### src/rtl/uart_image_loader.sv
// uart_image_loader: parses a sync/width/height header from UART bytes and writes
// one thresholded bit per following pixel byte into a {row, col} frame buffer.
module uart_image_loader #(
    parameter int         XW      = 6,
    parameter int         YW      = 6,
    parameter logic [7:0] SYNC    = 8'hA5,
    parameter logic [7:0] THRESH  = 8'd128,
    parameter int         TIMEOUT = 1_000_000
) (
    input  logic             clk,
    input  logic             rst,
    input  logic [7:0]       rx_data,
    input  logic             ready,
    output logic             wr_en,
    output logic [XW+YW-1:0] wr_addr,
    output logic             wr_data,
    output logic [XW:0]      width,
    output logic [YW:0]      height,
    output logic             busy,
    output logic             frame_done,
    output logic             err
);
    localparam int WW = XW + 1;
    localparam int HW = YW + 1;
    localparam int TW = $clog2(TIMEOUT + 1);
    localparam logic [TW-1:0] TMAX = TW'(TIMEOUT - 1);

    typedef enum logic [2:0] {IDLE, GET_W, GET_H, PIXELS, DONE} state_t;

    state_t        state;
    logic          ready_d;
    logic [TW-1:0] idle_cnt;
    logic [XW-1:0] col;
    logic [YW-1:0] row;
    logic          accept, last_col, last_row, w_bad, h_bad, timed_out;

    assign accept    = ready && !ready_d;
    assign last_col  = {1'b0, col} == width - 1'b1;
    assign last_row  = {1'b0, row} == height - 1'b1;
    assign w_bad     = rx_data == 8'd0 || int'(rx_data) > (1 << XW);
    assign h_bad     = rx_data == 8'd0 || int'(rx_data) > (1 << YW);
    assign timed_out = (state == GET_W || state == GET_H || state == PIXELS) && !accept && idle_cnt == TMAX;

    always_ff @(posedge clk or posedge rst) begin
        if (rst) begin
            state      <= IDLE;
            ready_d    <= 1'b0;
            idle_cnt   <= '0;
            col        <= '0;
            row        <= '0;
            wr_en      <= 1'b0;
            wr_addr    <= '0;
            wr_data    <= 1'b0;
            width      <= '0;
            height     <= '0;
            busy       <= 1'b0;
            frame_done <= 1'b0;
            err        <= 1'b0;
        end else begin
            ready_d    <= ready;
            wr_en      <= 1'b0;
            frame_done <= 1'b0;
            err        <= 1'b0;
            idle_cnt   <= (state == IDLE || accept) ? '0 : idle_cnt + 1'b1;
            if (timed_out) begin
                err   <= 1'b1;
                busy  <= 1'b0;
                state <= IDLE;
            end else begin
                case (state)
                    IDLE: if (accept && rx_data == SYNC) begin
                        busy  <= 1'b1;
                        state <= GET_W;
                    end
                    GET_W: if (accept) begin
                        err   <= w_bad;
                        busy  <= !w_bad;
                        state <= w_bad ? IDLE : GET_H;
                        if (!w_bad) width <= WW'(rx_data);
                    end
                    GET_H: if (accept) begin
                        err   <= h_bad;
                        busy  <= !h_bad;
                        state <= h_bad ? IDLE : PIXELS;
                        col   <= '0;
                        row   <= '0;
                        if (!h_bad) height <= HW'(rx_data);
                    end
                    PIXELS: if (accept) begin
                        wr_en   <= 1'b1;
                        wr_addr <= {row, col};
                        wr_data <= rx_data >= THRESH;
                        col     <= last_col ? '0 : col + 1'b1;
                        row     <= last_col ? row + 1'b1 : row;
                        if (last_col && last_row) state <= DONE;
                    end
                    DONE: begin
                        frame_done <= 1'b1;
                        busy       <= 1'b0;
                        state      <= IDLE;
                    end
                    default: state <= IDLE;
                endcase
            end
        end
    end
endmodule

### config.mk
export PLATFORM = ihp-sg13g2
export DESIGN_NAME = uart_image_loader
export DESIGN_NICKNAME = d
export VERILOG_FILES = /design/src/rtl/uart_image_loader.sv
export SDC_FILE = /design/constraint.sdc
export NUM_CORES = 1
export LEC_CHECK = 0
export BUFFER_PORTS_ARGS = -buffer_cell sg13g2_buf_2
export CELL_PAD_IN_SITES_DETAIL_PLACEMENT = 1
export CELL_PAD_IN_SITES_GLOBAL_PLACEMENT = 2
export CORE_MARGIN = 20
export CORE_UTILIZATION = 43
export DETAILED_ROUTE_END_ITERATION = 12
export GPL_TIMING_DRIVEN = 0
export PLACE_DENSITY_LB_ADDON = 0.1
export SETUP_SLACK_MARGIN = 0.4
export SYNTH_ARGS = -nofsm -noshare
export SYNTH_HDL_FRONTEND = slang
export SYNTH_SLANG_ARGS = --single-unit
### constraint.sdc
create_clock -name clk -period 2.95 [get_ports clk]
set_input_delay 0.4425 -clock clk [delete_from_list [all_inputs] [get_ports clk]]
set_output_delay 0.4425 -clock clk [all_outputs]
set_load 0.01 [all_outputs]
Word-level counts from Yosys, hierarchy flattened. Cells that the tools add are included.

Flip-flop bits (word level): 67. Memories: 0. Memory bits (writable): 0. Bits in read-only memories: 0. Input port bits: 11. Bits in latches: 0.

Equal/unequal tests: 17. $lt $le $gt $ge: 2. $add $sub $neg: 5. Div/mod/pow operators: 0. Mux-type cells: 29. Bitwise logic cells: 2. $mul: 0. Reductions and logical operators: 24. Shift operators: 0.

Operators by type and width (count): $mux 6 (5); $pmux 6 s2 (2); $add 20x1->20 const B (1); $eq 20x20->1 const B (1); $mux 20 (1); $mux 3 (6); $eq 6x7->1 (2); $sub 7x1->7 const B (2); $add 6x1->6 const B (2); $pmux 3 s4 (1); $reduce_and 4->1 (3); $mux 1 (11); $reduce_and 5->1 (2); $ne 3x3->1 const B (3); $eq 8x8->1 const B (1); $ge 8x8->1 const B (1); $gt 8x7->1 const B (1); $logic_not 8->1 (1); $eq 3x2->1 const B (2); $ne 2x2->1 const B (3); $ne 3x2->1 const B (2); $reduce_and 3->1 (2); $logic_and 1x1->1 (5); $logic_or 1x1->1 (4); other kinds (11) (15).

Depth between registers and ports, before layout.
Depth after elaboration: 7. Mapped depth: 7. Mapped depth without buffers: 6.

Worst setup path after synthesis. OpenSTA, ideal clock, no wires.

Kind: input port to flip-flop. Start point: input port rx_data[1]. End point: register height[4]. Arrival: 1348 ps. Path slack: 1479 ps. Setup time: 123 ps. Data required time: 2827 ps. Buffers on the path: 1. Stages on the path: 6. Cells stage by stage: or3_1 nor4_1 mux2_1 nand3_1 buf_1 mux2_1.

Cells in the longest elaborated chain, start to end: 4. Elaborated cells between the ends (all ways): 5. Classes of those cells: order compare (1); bitwise (1); reduce/logical (3).

Ends and longest elaborated chain: start: declaration (RTL line 12) `input logic [7:0] rx_data,`; $gt 8x7->1 or $logic_not 8->1 (tied branches) (RTL line 41) `assign h_bad = rx_data == 8'd0 || int'(rx_data) > (1 << YW);`; $logic_or 1x1->1 * (RTL line 41); $not 1->1 (no line) *; $reduce_and 4->1 (no line) *; end signal: assignment (RTL line 87) `if (!h_bad) height <= HW'(rx_data);`; end: declaration (RTL line 18) `output logic [YW:0] height,`.

Mark *: on every way between the ends. The rest lies on a longest branch, timed or not. A chain may end at the register's enable or synchronous reset.

Final worst setup path.
Start point: register state[2]. End point: register wr_addr[11].

Cells in the longest elaborated chain, start to end: 7. Elaborated cells between the ends (all ways): 9. Classes of those cells: eq/ne (3); bitwise (1); reduce/logical (5).

Ends and longest elaborated chain: start: declaration (RTL line 30) `state_t state;`; start signal: assignment (RTL line 78) `state <= w_bad ? IDLE : GET_H;`; start signal: assignment (RTL line 84) `state <= h_bad ? IDLE : PIXELS;`; $eq 3x1->1 or $eq 3x2->1 (tied branches) (RTL line 42) `assign timed_out = (state == GET_W || state == GET_H || state == PIXELS) && !accept && idle_cnt == TMAX;`; $logic_or 1x1->1 (2 in series) (RTL line 42); $logic_and 1x1->1 (2 in series) (RTL line 42); $not 1->1 (no line); $reduce_and 3->1 (no line) *; end signal: assignment (RTL line 91) `wr_addr <= {row, col};`; end: declaration (RTL line 15) `output logic [XW+YW-1:0] wr_addr,`.

Marks and branches as above.

==> results by group <==
Worst hold path
  • Min-Delay Startpoint: ready
  • Hold crit path type: input port to register

Routing
  • DR vias: between 3k and 4k
  • Drt drc: 0
  • Drt wl/cell: 30.67 um
  • Via-to-Cell Ratio: about 6.5
  • Routed WL: between 10,000 and 15,000 um
  • Antenna-violating nets left: 0
  • DR iter-0 viols: around 190
  • Drt first pass iters: 4

Logic synthesis
  • Register bit count reported by yosys: 67
  • Largest area contributor in the netlist: dfrbpq_1
  • Synth top cells by count: 67 x dfrbpq_1, 34 x nand2_1, 34 x nor2_1
  • Ys Warns: 1
  • Top-count cell post-synth: dfrbpq_1
  • Area share of the largest cell type after synthesis: around 51%
  • Post-Syn Nets: about 380
  • Netlist cell types: 30
  • Synth Flop Type: dfrbpq_1
  • Post-Syn Area: around 0.0064 sq mm
  • Mapped Avg Cell Area: 17.26 sq um
  • Gate Count Post-Synth: between 300 and 400
  • Area contributors post-synth: dfrbpq_1 51%, mux2_1 6.5%, nand2_1 3.8%, nor2_1 3.8%, o21ai_1 3.8%
  • Sequential share of the synthesized area: 51.13%

Critical path
  • Crit path buffers/inverters: 5
  • Worst Path Max Fanout: 8
  • CP most frequent cell: buf_1
  • Critical Path, Cell by Cell: buf_1 > buf_1 > nor3_2 > buf_1 > nand2_1 > buf_2 > buf_1 > mux2_1
  • CP required: around 3.2 ns
  • Reg-to-reg startpoint: state[2]
  • Critical path's slowest cell: nand2_1
  • Path length in cells of the critical path: 8
  • Crit path launch: state[2]
  • Worst setup endpoint: wr_addr[11]
  • Max stage delay on crit path: 0.30 ns
  • Top delay family on crit path: buffers and inverters
  • Critical path arrival: between 2 and 2.5 ns
  • R2R Setup Slk: approximately 1.1 ns
  • R2R cell count: 8
  • CP Launch Type: register
  • CP Class: register to register
  • Reg2reg end: wr_addr[11]
  • Crit end category: register

Flow run
  • Max-Cap Viols: 0

Global routing
  • Global-route wire length before repair: 22,280 um
  • GRT overflow: 0
  • Vias in the first global route: 3,208
  • Largest net degree at the start of global routing: 17
  • All-Layer GR Usage: between 7 and 8%
  • Antenna violations before repair: 0

STA
  • Worst-Margin Slew: just over 0.4 ns
  • Final hold slack: 0.2059 ns
  • Final period utilization: 62.36%
  • F_max: 543.6 MHz
  • Max_slew headroom: a little over four fifths
  • Endpoints failing setup: 0
  • RSZ-0062 raised after global routing: no
  • Final Hold Vio Count: 0
  • Max-fanout violation count: 1
  • Final Max Tran Viols: 0
  • Final min period: 1.840 ns
  • Final WS setup: between 1 and 1.5 ns
  • TNS Setup: 0 ns
  • Clock skew: between 0.005 and 0.006 ns

Floorplan
  • I/O pins: 42
  • # rows: 31
  • Initial core utilization: about 45%
  • Die Ht: roughly 160 um
  • Die area: around 0.026 sq mm
  • Die width: 162.2 um
  • Num tapcells: 0
  • Placeable Area: around 0.014 sq mm

Power and ir drop
  • P_leak: 423.5 nW
  • Power Density: 356.8 mW/mm^2
  • Power, Total: approximately 2.7 mW
  • Worst vdd ir: 0.003343 V

Finish
  • Fraction of layout cells with a size suffix above 1: between 10% and 20%
  • Layout area overhead: 15.94%
  • Fillers: 956
  • # diodes: 0
  • Design Area, Final: between 0.007 and 0.008 sq mm
  • NumNets Final: ~470

Status
  • Status: finished, violations left
  • Failing checks: max-fanout violations

CTS
  • Clk Latency, worst-skew pair: about 0.33 ns
  • Clock slew at reported path FFs: about 0.030 ns
  • Post-CTS sizing: 0
  • Number of CTS-inserted buffers: 17
  • Setup bufs post-CTS: 0
  • Sink Count: 67
  • CTS root buf: buf_4
  • CTS Hold Buffers Added: 0
  • CTS tree: done
  • CTS H-Tree Depth: 4
  • Max clock buf depth: 2

Placed design
  • HPWL after DPL: about 11,000 um
  • GP Congestion: just over 0.5
  • PortBufs: 41
  • Dpl cell area: 0.006980 sq mm
  • Setup slack after placement: 0.7898 ns
[area by class of cell]
type / count / area (sq um) / area share, %
buffer: 14 / 105.2 / 1.414
clock buffer: 17 / 391.9 / 5.266
clock inverter: 13 / 70.76 / 0.9508
inverter: 20 / 108.9 / 1.463
multi-input combinational: 271 / 2923 / 39.27
sequential: 67 / 3282 / 44.10
timing repair buffer: 67 / 560.7 / 7.533
[registers in the layout, indices dropped and copies added (netlist names)]
name        count
state           3
ready_d         1
height          7
col             6
busy            1
width           7
err             1
idle_cnt       20
wr_en           1
row             6
wr_data         1
wr_addr        12
frame_done      1
[placed cells by master (no fill, tap or decap), types with 4 or more instances in the layout]
cell type / instances
a22oi_1: 4
a21o_1: 5
and2_1: 8
xnor2_1: 13
and4_1: 4
nand2b_1: 8
xor2_1: 14
nor4_1: 10
nand2_1: 34
mux2_1: 23
nand3_1: 18
dfrbpq_1: 67
nand4_1: 10
o21ai_1: 27
buf_2: 43
or4_1: 4
or2_1: 4
nor3_1: 11
buf_1: 38
buf_8: 16
nor2_1: 34
a221oi_1: 5
and3_1: 5
nand3b_1: 5
a21oi_1: 11
nor2b_1: 6
inv_1: 33
[worst min-delay path by stage]
stage | to | slack (ns) | cells after the start
floorplan | idle_cnt[0] | 0.28 | 1
global placement | wr_addr[4] | 0.27 | 2
detailed placement | wr_addr[4] | 0.28 | 2
CTS | ready_d | 0.19 | 1
global route | ready_d | 0.17 | 1
finish | ready_d | 0.21 | 1
[per-stage QoR]
step	util, %	std cells
floorplan	-	372
global placement	47.54	413
detailed placement	48.86	439
CTS	52.10	469
global route	52.10	469
finish	52.10	469
[report_power, final]
group | internal [mW] | switching (mW)
clock network | 0.422 | 0.276
logic | 0.226 | 0.243
registers | 1.39 | 0.102
total | 2.03 | 0.621
[kinds of logic after synthesis]
group	after synthesis	synth area share (%)
compound gates	52	8.166
xor+xnor	27	6.105
buf+inv	34	3.335
flops	67	51.13
mux	23	6.501
simple gates	169	24.76
[worst reg2reg max path, stage by stage (launching register included)]
cell and delay, ns:
dfrbpq_1 0.16, buf_1 0.08, buf_1 0.16, nor3_2 0.21, buf_1 0.25, nand2_1 0.30, buf_2 0.19, buf_1 0.19
mux2_1 0.18
[layer usage]
metal	global-route usage (%)	share of wire, %	vias up	wire length [um]
Metal5	0	0.13	-	18
Metal4	0	1.5	2	215
Metal3	12.24	46	50	6598
Metal2	19.14	53	1443	7554
Metal1	-	-	1541	-
Note: power is estimated with default switching activity, not from simulation.
